`src/rtl/process_scheduler.sv`:
```
// process_scheduler
//   Round-robin process slot controller for a single processor. Holds a valid
//   bit and saved PC per slot, and drives the dispatch handshake: ask the
//   processor to stop (switch_req/switch_ack), pick the next valid slot, then
//   pulse load_valid with that slot's PC and memory base.
//
//   Optional feature macro: SCHED_PREEMPT_EN
//     defined   - a 16-bit quantum counter forces a switch every QUANTUM
//                 retired instructions when another slot is waiting.
//     undefined - no counter; switches happen only on yield or proc_halt.
//
// Ports
//   CLK, reset                  clock, synchronous active-low reset
//   create_valid/slot/pc        install a process into a free slot
//   create_err                  one-cycle pulse: create hit an occupied slot
//   inst_retire, yield,         run-time events from the processor
//   proc_halt
//   switch_req / switch_ack     stop handshake; cur_pc sampled on the ack
//   cur_pc                      processor PC, valid while switch_ack=1
//   load_valid, load_pc         one-cycle dispatch pulse and the PC to load
//   process_offset              memory base of the running slot
//   cur_slot                    index of the running slot
//   idle                        no runnable process

module process_scheduler #(
    parameter int NPROC       = 4,
    parameter int QUANTUM     = 256,
    parameter int OFFSET_STEP = 1024,
    localparam int SW         = $clog2(NPROC)
) (
    input  logic          CLK,
    input  logic          reset,
    input  logic          create_valid,
    input  logic [SW-1:0] create_slot,
    input  logic [31:0]   create_pc,
    output logic          create_err,
    input  logic          inst_retire,
    input  logic          yield,
    input  logic          proc_halt,
    input  logic [31:0]   cur_pc,
    output logic          switch_req,
    input  logic          switch_ack,
    output logic          load_valid,
    output logic [31:0]   load_pc,
    output logic [11:0]   process_offset,
    output logic [SW-1:0] cur_slot,
    output logic          idle
);

    typedef enum logic [2:0] {
        S_IDLE,
        S_RUN,
        S_REQ,
        S_SELECT,
        S_LOAD
    } state_t;

    state_t            state, state_n;
    logic [NPROC-1:0]  valid;
    logic [31:0]       saved_pc [NPROC];

    logic              create_ok;
    logic [NPROC-1:0]  create_mask;
    logic [NPROC-1:0]  eligible;
    logic              others;
    logic              halt_now;
    logic [SW-1:0]     pick;
    logic [SW-1:0]     idx;
    logic              found;
    logic              expire;

    function automatic logic [11:0] slot_offset(input logic [SW-1:0] s);
        slot_offset = 12'(int'(s) * OFFSET_STEP);
    endfunction

    assign create_ok   = create_valid && !valid[create_slot];
    assign create_mask = create_ok ? (NPROC'(1) << create_slot) : '0;
    // A slot being created this very cycle may be chosen by SELECT.
    assign eligible    = valid | create_mask;
    assign others      = |(valid & ~(NPROC'(1) << cur_slot));
    assign halt_now    = (state == S_RUN) && proc_halt;

    // Round-robin pick starting after cur_slot. Iterating from the farthest
    // candidate down leaves the nearest eligible slot as the final winner;
    // cur_slot itself (distance NPROC, wrapping to 0) is the last resort.
    always_comb begin
        pick  = '0;
        found = 1'b0;
        idx   = '0;
        for (int i = NPROC; i >= 1; i--) begin
            idx = cur_slot + SW'(i);
            if (eligible[idx]) begin
                pick  = idx;
                found = 1'b1;
            end
        end
    end

`ifdef SCHED_PREEMPT_EN
    logic [15:0] q_cnt;

    assign expire = inst_retire && (q_cnt == 16'(QUANTUM - 1));

    always_ff @(posedge CLK) begin
        if (!reset) begin
            q_cnt <= '0;
        end else if (state == S_LOAD) begin
            q_cnt <= '0;
        end else if (state == S_RUN && inst_retire) begin
            q_cnt <= expire ? 16'd0 : q_cnt + 16'd1;
        end
    end
`else
    localparam int unused_quantum = QUANTUM;
    logic unused_retire;

    assign unused_retire = inst_retire;
    assign expire        = 1'b0;
`endif

    always_comb begin
        state_n    = state;
        idle       = 1'b0;
        switch_req = 1'b0;
        load_valid = 1'b0;
        case (state)
            S_IDLE: begin
                idle = 1'b1;
                if (create_ok) state_n = S_SELECT;
            end
            S_RUN: begin
                // halt beats yield beats quantum expiry
                if (proc_halt)                      state_n = S_SELECT;
                else if ((yield || expire) && others) state_n = S_REQ;
            end
            S_REQ: begin
                switch_req = 1'b1;
                if (switch_ack) state_n = S_SELECT;
            end
            S_SELECT: begin
                state_n = found ? S_LOAD : S_IDLE;
            end
            S_LOAD: begin
                load_valid = 1'b1;
                state_n    = S_RUN;
            end
            default: state_n = S_IDLE;
        endcase
    end

    always_ff @(posedge CLK) begin
        if (!reset) begin
            state          <= S_IDLE;
            valid          <= '0;
            create_err     <= 1'b0;
            load_pc        <= '0;
            process_offset <= '0;
            cur_slot       <= '0;
            for (int k = 0; k < NPROC; k++) saved_pc[k] <= '0;
        end else begin
            state      <= state_n;
            // A create aimed at the halting slot sees it still valid, so the
            // halt wins and the create is reported as rejected.
            create_err <= create_valid && !create_ok;

            if (halt_now) valid[cur_slot] <= 1'b0;
            if (create_ok) begin
                valid[create_slot]    <= 1'b1;
                saved_pc[create_slot] <= create_pc;
            end
            if (state == S_REQ && switch_ack) saved_pc[cur_slot] <= cur_pc;

            // Registered here so the outputs are already correct during LOAD.
            if (state == S_SELECT && found) begin
                cur_slot       <= pick;
                process_offset <= slot_offset(pick);
                load_pc        <= (create_ok && create_slot == pick) ? create_pc
                                                                     : saved_pc[pick];
            end
        end
    end

endmodule

```
`config.mk`:
```
export PLATFORM = ihp-sg13g2
export DESIGN_NAME = process_scheduler
export DESIGN_NICKNAME = d
export VERILOG_FILES = /design/src/rtl/process_scheduler.sv
export SDC_FILE = /design/constraint.sdc
export NUM_CORES = 1
export LEC_CHECK = 0
export BUFFER_PORTS_ARGS = -buffer_cell sg13g2_buf_2
export CELL_PAD_IN_SITES_DETAIL_PLACEMENT = 0
export CELL_PAD_IN_SITES_GLOBAL_PLACEMENT = 1
export CORE_AREA = 22 22 223 226
export DETAILED_ROUTE_END_ITERATION = 10
export DIE_AREA = 0 0 245 248
export PLACE_DENSITY = 0.79
export SLEW_MARGIN = 5
export SYNTH_ARGS = -nofsm -noshare
export SYNTH_HDL_FRONTEND = slang
export SYNTH_SLANG_ARGS = --single-unit
```
`constraint.sdc`:
```
create_clock -name CLK -period 1.4 [get_ports CLK]
set_input_delay 0.07 -clock CLK [delete_from_list [all_inputs] [get_ports CLK]]
set_output_delay 0.07 -clock CLK [all_outputs]
set_load 0.01 [all_outputs]
```
==> impl_summary.txt <==
----------------------------------------------------
[Timing]
  Pins over their slew limit ... 0
  WHS ... 14.6 ps
  Final setup skew ... 12.0 ps
  Setup WS post-layout ... -162 ps
  Worst relative slew slack ... 86.3%
  Aggregate negative setup slack ... -3500 ps
  Max-fanout violation count ... 1
  Least-Margin Pin Slew ... 344 ps
  Period utilization ... 112%
  Highest attainable clock frequency ... 640 MHz
  Shortest clock period the worst path allows after layout ... 1560 ps
  Endpoints failing hold ... 0
  RSZ-0062 raised after global routing ... yes
  Total setup violations reported at the end of the flow ... 32

[Clocking]
  Clock-pin transition on the worst setup and hold timing paths ... 30 ps
  Buffer depth of the longest clock path ... 3
  Clock H-tree levels ... 5
  Clock root cell ... buf_8
  Total clock sinks ... 170
  Latest clock arrival within the worst-skew pair ... 380 ps
  Clock buffers created by TritonCTS ... 49
  CTS tree ... done

[Synth]
  Most used standard cell by instance count after synthesis ... dfrbpq_1
  Synthesized area per cell ... 18.2 um^2
  Total of warnings raised by yosys ... 1
  Main flop type after synthesis ... dfrbpq_1
  Combinational family with the most area after synthesis ... compound AO/OA/AOI/OAI gates
  Compound-cell area share of the yosys netlist ... 17.8%
  Dominant cells by area after synthesis ... dfrbpq_1, o21ai_1, mux4_1
  Cell area after technology mapping ... 0.0171 mm^2
  Share of synthesized cell area in and, or, nand and nor gates ... 14.7%
  Xor and xnor area share after synthesis ... 0%
  Flip-flop and latch count after synthesis ... 170
  Sequential area share after synthesis ... 48.8%
  Number of distinct library cell variants in the gate-level netlist after synthesis ... 38
  Mux share of post-synthesis cell area ... 7.95%
  Post-synth top cells ... dfrbpq_1, o21ai_1, a22oi_1, nand2_1, nor2_1
  Yosys top cell area share ... 48.8%
  Biggest area consumer among synthesized cells ... dfrbpq_1
  Synthesized netlist cell count ... 935

[Power]
  Proportion of power drawn by flip-flops and latches ... 50.5%
  Static leakage power ... 1230 nW
  Combinational fraction of design power ... 13.3%
  Switch share ... 18.4%
  Psw ... 2.57 mW
  Design Power ... 13.9 mW
  Int Pwr ... 11.4 mW
  Clock power frac ... 36.2%
  Maximum vdd drop ... 0.0286 V
  Ratio of total power to cell area ... 596 mW/mm^2

[Setup path]
  Worst Setup Start Kind ... flip-flop
  Depth of the worst register-to-register path ... 11
  Required time of the critical path ... 1650 ps
  Most common cell on crit path ... buf_8
  Critical-path cell with the highest stage delay ... dfrbpq_2
  Peak per-stage delay on the critical path ... 220 ps
  Crit path cell chain ... nor3_2 -> or4_2 -> o21ai_1 -> a221oi_1 -> buf_8 -> buf_1 -> mux2_2 -> buf_2 -> buf_8 -> nand4_1 -> nand3_1
  Maximum fanout along the worst path ... 8
  CP Data Arrival Time ... 1820 ps
  Critical Path Sink Type ... flip-flop
  Category of the most critical setup path ... flip-flop to flip-flop

[Route]
  Average routed wire per standard cell ... 28.4 um
  TritonRoute pass-1 iters ... 4
  Overall routed net length ... 41900 um
  Final routed DRC violation total ... 0
  Via-to-Cell Ratio ... 5.97
  Via Count ... 8805
  Number of nets with antenna violations after detailed routing ... 0
  Drt initial violations ... 614

[Floorplan]
  Full die area ... 0.0608 mm^2
  Initial core utilization ... 42.4%
  Die boundary width ... 245 um
  Die Y-Extent ... 248 um
  Number of rows in the core area ... 53
  Total number of tap cells ... 0
  Top Ports ... 123
  Core Footprint ... 0.0402 mm^2

[Min path]
  Hold crit path type ... input pin to flip-flop
  Cell depth of the worst hold path ... 5

[Layout]
  Final cell utilization of the core ... 58.2%
  Area Growth Syn to Fin ... 37.2%
  Number of diodes added for antenna fixing ... 0
  Final layout net count ... 1539
  Share of layout cells above drive strength 1 ... 23.7%
  Post-layout instance area ... 0.0234 mm^2
  Number of non-filler instances in the completed layout ... 1475

[Global route]
  Grt total ovfl ... 0
  Global Route Usage Sum ... 8.95%
  Antenna violations before repair ... 0
  Pin count of the biggest net entering global routing ... 17
  Via count of the first global-routing pass ... 9064
  Global-route wire length before repair ... 63300 um

[Place]
  Final HPWL DP ... 31600 um
  Worst slack after detailed placement ... -226 ps
  RD Place Congestion ... 0.524
  DP Cell Count ... 1332
  Port buffer count ... 111
  Total cell area at the placement stage ... 0.0201 mm^2

[Outcome]
  Outcome ... finished with violations
  Violations in the final reports ... fanout limit, setup timing

[Run]
  Max-cap violation count ... 0

----------------------------------------------------
-- sequential cells by signal, summed over array words and instances, names as in the netlist --
| name | flops |
|---|---|
| process_offset | 2 |
| state | 3 |
| valid | 4 |
| load_pc | 32 |
| create_err | 1 |
| saved_pc | 128 |
-- worst paths after layout --
| path | from | end | slack (ps) |
|---|---|---|---|
| setup reg to reg | valid[1] | load_pc[0] | -160 |
| hold reg to reg | saved_pc[3][2] | saved_pc[3][2] | 280 |
| hold / removal | switch_ack | state[0] | 10 |
| setup / recovery | valid[1] | load_pc[0] | -160 |
-- placed cells by master (no fill, tap or decap), types with 22 or more instances in the layout --
| cell type | Yosys | final |
|---|---|---|
| buf_4 | 11 | 25 |
| a21oi_1 | 40 | 39 |
| o21ai_1 | 165 | 165 |
| nand2_1 | 98 | 79 |
| dlygate4sd3_1 | 0 | 66 |
| tiehi | 1 | 170 |
| buf_8 | 22 | 80 |
| a22oi_1 | 104 | 104 |
| nand3_1 | 37 | 37 |
| buf_16 | 11 | 22 |
| buf_1 | 35 | 100 |
| nor2_1 | 43 | 39 |
| nand4_1 | 32 | 32 |
| dfrbpq_1 | 170 | 165 |
| mux4_1 | 33 | 33 |
| buf_2 | 33 | 172 |
| and2_1 | 38 | 38 |
-- per-layer routing --
| metal | track usage, % | vias to the layer above | part of all wire (%) | wire (um) |
|---|---|---|---|---|
| Metal5 | 0 | - | 0.0024 | 1 |
| Metal2 | 22.0 | 4108 | 52 | 21700 |
| Metal1 | - | 4472 | - | - |
| Metal3 | 14.5 | 223 | 45 | 18700 |
| Metal4 | 0.165 | 2 | 3.5 | 1470 |
-- power by group through the flow --
stage          registers, mW  logic [mW]  clock network, mW
2_1_floorplan           7.05        1.12                  0
3_3_place_gp            7.09        1.61                  0
3_5_place_dp            7.09        1.62                  0
4_1_cts                 7.04        1.78               5.09
5_1_grt                 7.05        1.98               5.29
6_report                7.04        1.85               5.05
-- critical path, delay by kind of cell, from the launching register on --
family | cells | cell delay, ps
AND/OR/NAND/NOR | 4 | 500
buffers and inverters | 4 | 410
flip-flops | 1 | 220
multiplexers | 1 | 160
AO/OA/AOI/OAI | 2 | 140
-- cell families after synthesis --
logic type / Yosys count
AND/OR/NAND/NOR: 288
buffers and inverters: 124
multiplexers: 38
AO/OA/AOI/OAI: 313
other: 2
flip-flops: 170
-- area by class of cell --
class | count | area, um^2
Fill cell | 2128 | 16800
Sequential cell | 170 | 8340
Multi-Input combinational cell | 639 | 7030
Timing Repair Buffer | 415 | 5100
Clock buffer | 50 | 1510
Tie cell | 180 | 1310
Inverter | 11 | 67.1
Clock inverter | 10 | 54.4
-- timing repair --
item	in CTS	in global routing
setup buffers	7	12
resized for setup	32	66
pin swaps	9	54
gates cloned	0	0
setup endpoints to repair	141	150
hold buffers	66	0
hold endpoints to repair	160	0
(Power assumes the default switching activity.)
